--- src/rtl/y_frame_ctrl.sv ---
// Frame capture controller ahead of the rgb2y datapath: gates whole frames,
// registers the stream one cycle and checks line length and line count.
module y_frame_ctrl #(
    parameter int HBITS = 12,
    parameter int VBITS = 11
) (
    input  logic             clk,
    input  logic             rst,
    input  logic             en_i,
    input  logic [HBITS-1:0] h_active_i,
    input  logic [VBITS-1:0] v_active_i,
    input  logic [23:0]      rgb_i,
    input  logic             dv_i,
    input  logic             hs_i,
    input  logic             vs_i,
    output logic [23:0]      rgb_o,
    output logic             dv_o,
    output logic             hs_o,
    output logic             vs_o,
    output logic             frame_start_o,
    output logic             frame_done_o,
    output logic             busy_o,
    output logic             line_err_o,
    output logic             frame_err_o,
    output logic [VBITS-1:0] line_cnt_o
);

    typedef enum logic [1:0] {IDLE, WAIT_VS, ACTIVE} state_t;

    state_t state_q, state_d;

    logic             vs_q, dv_q;
    logic [23:0]      rgb_q, rgb_d;
    logic             dvo_q, dvo_d;
    logic             hso_q, vso_q;
    logic             start_q, start_d;
    logic             done_q, done_d;
    logic             busy_q, busy_d;
    logic             lerr_q, lerr_d;
    logic             ferr_q, ferr_d;
    logic [HBITS-1:0] pix_q, pix_d;
    logic [VBITS-1:0] line_q, line_d;
    logic [HBITS-1:0] hsh_q, hsh_d;
    logic [VBITS-1:0] vsh_q, vsh_d;

    logic             vs_fall, vs_rise, dv_fall;
    logic             gate;
    logic             line_end;
    logic [VBITS-1:0] lines_next;

    assign vs_fall = vs_q & ~vs_i;
    assign vs_rise = ~vs_q & vs_i;
    assign dv_fall = dv_q & ~dv_i;

    always_comb begin
        state_d    = state_q;
        start_d    = 1'b0;
        done_d     = 1'b0;
        lerr_d     = 1'b0;
        ferr_d     = ferr_q;
        pix_d      = pix_q;
        line_d     = line_q;
        hsh_d      = hsh_q;
        vsh_d      = vsh_q;
        lines_next = line_q;
        line_end   = 1'b0;

        // The vs_fall cycle already belongs to the frame so pixel 0 survives.
        gate  = (state_q == ACTIVE) || (state_q == WAIT_VS && vs_fall);
        rgb_d = gate ? rgb_i : 24'h0;
        dvo_d = gate & dv_i;

        unique case (state_q)
            IDLE: begin
                if (en_i) state_d = WAIT_VS;
            end
            WAIT_VS: begin
                if (!en_i) begin
                    state_d = IDLE;
                end else if (vs_fall) begin
                    state_d = ACTIVE;
                    hsh_d   = h_active_i;
                    vsh_d   = v_active_i;
                    pix_d   = {{(HBITS-1){1'b0}}, dv_i};
                    line_d  = '0;
                    ferr_d  = 1'b0;
                    start_d = 1'b1;
                end
            end
            ACTIVE: begin
                if (dv_i && pix_q != '1) pix_d = pix_q + HBITS'(1);
                // A line still valid when vsync rises is a truncated line.
                line_end = dv_fall || (vs_rise && dv_i);
                if (line_end) begin
                    pix_d = '0;
                    if (line_q != '1) lines_next = line_q + VBITS'(1);
                    line_d = lines_next;
                    if (dv_i || pix_q != hsh_q) begin
                        lerr_d = 1'b1;
                        ferr_d = 1'b1;
                    end
                end
                if (vs_rise) begin
                    done_d  = 1'b1;
                    pix_d   = '0;
                    state_d = en_i ? WAIT_VS : IDLE;
                    if (lines_next != vsh_q) ferr_d = 1'b1;
                end
            end
            default: state_d = IDLE;
        endcase

        busy_d = (state_d != IDLE);
    end

    always_ff @(posedge clk) begin
        if (rst) begin
            state_q <= IDLE;
            vs_q    <= 1'b0;
            dv_q    <= 1'b0;
            rgb_q   <= '0;
            dvo_q   <= 1'b0;
            hso_q   <= 1'b0;
            vso_q   <= 1'b0;
            start_q <= 1'b0;
            done_q  <= 1'b0;
            busy_q  <= 1'b0;
            lerr_q  <= 1'b0;
            ferr_q  <= 1'b0;
            pix_q   <= '0;
            line_q  <= '0;
            hsh_q   <= '0;
            vsh_q   <= '0;
        end else begin
            state_q <= state_d;
            vs_q    <= vs_i;
            dv_q    <= dv_i;
            rgb_q   <= rgb_d;
            dvo_q   <= dvo_d;
            hso_q   <= hs_i;
            vso_q   <= vs_i;
            start_q <= start_d;
            done_q  <= done_d;
            busy_q  <= busy_d;
            lerr_q  <= lerr_d;
            ferr_q  <= ferr_d;
            pix_q   <= pix_d;
            line_q  <= line_d;
            hsh_q   <= hsh_d;
            vsh_q   <= vsh_d;
        end
    end

    assign rgb_o         = rgb_q;
    assign dv_o          = dvo_q;
    assign hs_o          = hso_q;
    assign vs_o          = vso_q;
    assign frame_start_o = start_q;
    assign frame_done_o  = done_q;
    assign busy_o        = busy_q;
    assign line_err_o    = lerr_q;
    assign frame_err_o   = ferr_q;
    assign line_cnt_o    = line_q;

endmodule

--- config.mk ---
export PLATFORM = asap7
export DESIGN_NAME = y_frame_ctrl
export DESIGN_NICKNAME = d
export VERILOG_FILES = /design/src/rtl/y_frame_ctrl.sv
export SDC_FILE = /design/constraint.sdc
export NUM_CORES = 1
export LEC_CHECK = 0
export BUFFER_PORTS_ARGS = -buffer_cell BUFx2_ASAP7_75t_R
export CAP_MARGIN = 20
export CORE_ASPECT_RATIO = 1.25
export CORE_MARGIN = 1.2
export CORE_UTILIZATION = 55
export CORNER = BC
export DETAILED_ROUTE_END_ITERATION = 12
export PLACE_DENSITY = 0.81
export SYNTH_ARGS = -nofsm -noshare
export SYNTH_HDL_FRONTEND = slang
export SYNTH_SLANG_ARGS = --single-unit
--- constraint.sdc ---
# times in ps, capacitances in fF
create_clock -name clk -period 290 [get_ports clk]
set_input_delay 43.5 -clock clk [delete_from_list [all_inputs] [get_ports clk]]
set_output_delay 43.5 -clock clk [all_outputs]
set_load 5 [all_outputs]
* After elaboration in Yosys (flattened, before gate mapping)
Index checks and enable logic that the tools add are counted.
Word-level totals: bits in registers 81, output and inout port bits 43, logic and storage cells 82
Operators by class: add/subtract/negate cells 2, eq/ne operators 9, muxes and demuxes 28, bitwise logic cells 12, reduce and logical (&&, ||, !) cells 16
Operators with widths (count):
- $mux 12 | 5
- $mux 11 | 5
- $pmux 12 s2 | 1
- $pmux 11 s2 | 1
- $add 12x1->12 const B | 1
- $ne 12x12->1 | 1
- $ne 12x12->1 const B | 1
- $add 11x1->11 const B | 1
- $ne 11x11->1 | 1
- $ne 11x11->1 const B | 1
- $mux 1 | 10
- $mux 2 | 4
- $not 1->1 | 8
- $pmux 2 s3 | 1
- $reduce_and 3->1 | 2
- $reduce_or 3->1 | 2
- $and 1x1->1 | 4
- $ne 2x2->1 const B | 2
- $ne 4x2->1 const B | 1
- $reduce_and 4->1 | 1
- $reduce_bool 2->1 | 2
- $reduce_or 2->1 | 2
- $logic_and 1x1->1 | 3
- $logic_or 1x1->1 | 3
- 4 further kinds | 4

* Logic depth before layout (Yosys ltp)
word-level depth 10, depth in mapped cells 9, depth with buffers taken out 7

* Worst setup path after synthesis
No wires, ideal clock.
kind reg2reg, start register line_q[3], in the netlist line_cnt_o[3], end register ferr_q, in the netlist frame_err_o, arrival time 255.4 ps, data required time 280.7 ps, path slack 25.3 ps, cell stages (with the launch flop) 9, buffers on the path 1, clock period less this slack 264.7 ps, cell sequence DFFHQNx1 > BUFx6f > OR5x1 > AO21x2 > OR3x2 > OA211x2 > OR4x1 > OR4x1 > AO221x2
On the way: longest elaborated chain between the ends 8, elaborated cells between the ends (all ways) 9, those cells by class add/sub: 1; eq/ne: 2; mux: 6
RTL lines:
- from (decl) | line 42 | logic [VBITS-1:0] line_q, line_d;
- from (signal assigned) | line 148 | line_q <= line_d;
- $add 11x1->11 / $ne 11x11->1 (equally long branches) | line 96 | if (line_q != '1) lines_next = line_q + VBITS'(1);
- $mux 11 | line 96
- $mux 11 *
- $mux 11 * | line 73 | unique case (state_q)
- $ne 11x11->1 * | line 107 | if (lines_next != vsh_q) ferr_d = 1'b1;
- $mux 1 * | line 107
- $mux 1 * | line 103 | if (vs_rise) begin
- $pmux 1 s2 * | line 73
- to (signal assigned) | line 146 | ferr_q <= ferr_d;
- to (decl) | line 40 | logic ferr_q, ferr_d;
Mark *: on every way between the ends. The rest lies on a longest branch, timed or not. The select of a mux whose other input is x is not followed. A chain may end at the register's enable or synchronous reset.

* Final worst setup path
start register line_q[4], in the netlist line_cnt_o[4], end register ferr_q, in the netlist frame_err_o
The elaborated chain is that of the path after synthesis.

==> reports/metrics.cfg <==
[status]
status=finished clean

[setup_path]
worst_path_largest_cell_delay_ps=47
end_kind=flip-flop
worst-path-max-fanout=6
timing.setup.critical_path_class=flip-flop to flip-flop
crit_required_ps=335
critPathLaunchType=flip-flop
crit_top_cell=OR4x1_ASAP7_75t_R
ordered_list_of_cells_on_the_worst_path=OR5x1 > AO21x2 > OR3x2 > OA211x2 > OR4x1 > OR4x1 > AO221x2
critPathTopFamily=simple AND/OR/NAND/NOR gates
worst_path_max_delay_cell=OR5x1_ASAP7_75t_R
crit_arrival_ps=303
critical_path.n_buffers_inverters=0

[grt]
grt_max_degree=30
grt_first_pass_wirelength_um=1850
top_usage_layer=M3
global_route.overflow_total=0
track_usage=0.0890
use_m4=0.0231
m2_track_demand_over_resource=0.169
number_of_global_route_vias_before_repair=4125
grt.m3_usage=0.190

[timing]
worst_pin_slew_ps=131
max_freq_ghz=3.89
timing.max_slew.rel_slack=0.592
setup_violations=0
final_period_minus_worst_setup_slack_ps=257
hold-worst-slack_ps=5.21
final.period_utilization=0.887
slew_violations=0
rsz0062_at_grt=no
setup_total_negative_slack_ps=0
final_critical_path_setup_slack_ps=32.8
worst_clock_skew_ps=2.63
timing.final.hold_violations=0

[power]
p_comb_frac=0.075
sequentialPowerShare=0.577
static-leakage-power_nw=42.9
share_clk_of_total_power=0.348
p_sw_frac=0.220
power_per_cell_area_nw_per_um2=11100
design_power_total_mw=0.739
switching_power_mw=0.163
internal_portion_of_total_power_mw=0.576
power.ir.vdd_worst_mv=4.29

[routing]
route.final.wire_length_um=1160
routedLengthm2_um=376
viasPerCell=6.70
drt_first_pass_iters=4
avgRoutedWirePerCell_um=1.86
m4_wire_length_um=93
m3_length_um=598
antenna_violating_nets_left=0
initialDrtViolationCount=136
drcViolationCount=0
via_count=4181

[synthesis]
ys_dominant_reg_cell=DFFHQNx1_ASAP7_75t_R
portion_of_synthesized_cell_area_occupied_by_the_leading_cell_type=0.416
synth.yosys.seq_area_share=0.416
synth_cells=447
largest_area_contributor_in_the_netlist=DFFHQNx1_ASAP7_75t_R
total_number_of_yosys_warnings=1
postSynthNetCount=500
async_flop_share=0
synthesis.area_um2=56.8
synth-seq-cells=81
yosys-top-cells-area=DFFHQNx1_ASAP7_75t_R 42%, INVx1_ASAP7_75t_R 6.5%, AO22x1_ASAP7_75t_R 6.0%
post_synth.cell_area_avg_um2=0.127
post_synth_most_frequent_cells=84 x INVx1_ASAP7_75t_R, 81 x DFFHQNx1_ASAP7_75t_R, 32 x AND3x1_ASAP7_75t_R, 28 x AO21x1_ASAP7_75t_R, 26 x AO22x1_ASAP7_75t_R
synthMostInstantiatedCell=INVx1_ASAP7_75t_R
yosysUniqueCellTypes=35

[clocking]
clk_latency_ps=47
cts_setup_buffers=0
hold_buffers=0
cts_htree_levels=3
clock_tree.buffer_depth=2
clock-sinks=81
clock_tree_from_tritoncts=done
root_cell_of_the_clock_tree=BUFx4_ASAP7_75t_R
worst_setup_hold_path_clk_slew_ps=17
cts_resized=0
cts-buffers-inserted=9

[place]
place_area_um2=65.3
place_worst_setup_slack_ps=26.6
detailedPlacementHpwl_um=922
port_buffers=95
gp_routability_congestion=0.615
dp.cells=612

[floorplan]
std_cell_rows=41
design.die.area_um2=158
floorplan.initialDensity=0.569
floorplan.io_pins=96
die_height_um=13.8
fp.dieW_um=11.5
placeableCoreArea_um2=99.8

[layout]
post_route_cells_drive_above_1_share=0.347
finish.cell_count_without_fillers=624
num-nets-final=594
fillerInstances=557
final_core_util=0.669
n_antenna_cell=0
layout.cell_area.non_filler_um2=66.7
flow.area_growth_from_synthesis_pct=17.6

[min_path]
hold_path_class=primary input to flip-flop

[job]
max_cap_viol_count=0

[worst reg2reg max path: stages (launching register included)]
cell and delay, ps:
DFFHQNx1_ASAP7_75t_R 39, OR5x1_ASAP7_75t_R 47, AO21x2_ASAP7_75t_R 31, OR3x2_ASAP7_75t_R 34, OA211x2_ASAP7_75t_R 29, OR4x1_ASAP7_75t_R 26, OR4x1_ASAP7_75t_R 25, AO221x2_ASAP7_75t_R 25
[per-layer routing]
| metal | part of all wire | vias to the layer above |
|---|---|---|
| M6 | 0 | 0 |
| M2 | 0.32 | 2123 |
| M5 | 0.079 | 0 |
| M4 | 0.080 | 91 |
| M3 | 0.52 | 274 |
| M1 | - | 1693 |
| M7 | 0 | - |
[flip-flops by register name (all words and copies together), names as in the netlist, 2 cells and up]
| register | flops |
|---|---|
| pix_q | 12 |
| state_q | 2 |
| rgb_o | 24 |
| hsh_q | 12 |
| line_cnt_o | 11 |
| vsh_q | 11 |
[area by class of cell]
type / instances / area, µm² / share of cell area
Multi-Input combinational cell: 257 / 27.5 / 0.412
Sequential cell: 81 / 23.6 / 0.354
Timing Repair Buffer: 108 / 8.12 / 0.122
Inverter: 84 / 3.67 / 0.0550
Tap cell: 82 / 2.39 / 0.0358
Clock buffer: 12 / 1.46 / 0.0218
[layout by cell type (no fill, tap or decap), types with 11 or more instances in the layout]
| master | instances |
|---|---|
| NAND2x1_ASAP7_75t_R | 16 |
| OR2x2_ASAP7_75t_R | 11 |
| NOR2x1_ASAP7_75t_R | 12 |
| OR3x1_ASAP7_75t_R | 23 |
| AND3x1_ASAP7_75t_R | 32 |
| DFFHQNx1_ASAP7_75t_R | 81 |
| XOR2x2_ASAP7_75t_R | 12 |
| OA21x2_ASAP7_75t_R | 17 |
| AO22x1_ASAP7_75t_R | 26 |
| INVx1_ASAP7_75t_R | 84 |
| OR4x1_ASAP7_75t_R | 16 |
| AO21x1_ASAP7_75t_R | 28 |
| BUFx3_ASAP7_75t_R | 12 |
| BUFx2_ASAP7_75t_R | 96 |
[power groups by stage]
stage	registers [mW]	clock network, mW	logic [mW]
after floorplan	0.441	0	0.0357
after global placement	0.442	0	0.0547
after detailed placement	0.442	0	0.0553
after CTS	0.427	0.259	0.0553
after global routing	0.426	0.270	0.0576
final	0.427	0.257	0.0553
[logic make-up after synthesis]
logic type | after synthesis | share of synthesized area
AND/OR/NAND/NOR | 134 | 0.220
AO/OA/AOI/OAI | 108 | 0.222
flip-flops | 81 | 0.416
buffers and inverters | 109 | 0.0999
XOR/XNOR | 15 | 0.0424
[final timing paths]
kind                              startpoint  slack [ps]                       end  depth (start not counted)
setup / recovery  line_cnt_o[4]$_SDFFE_PP0P_          33  frame_err_o$_SDFFE_PP0P_                          7
hold / removal                      rgb_i[9]           5       rgb_o[9]$_SDFF_PP0_                          2
setup reg to reg  line_cnt_o[4]$_SDFFE_PP0P_          33  frame_err_o$_SDFFE_PP0P_                          7
hold reg to reg        hsh_q[2]$_SDFFE_PP0P_          47     hsh_q[2]$_SDFFE_PP0P_                          2
(Power assumes the default switching activity.)
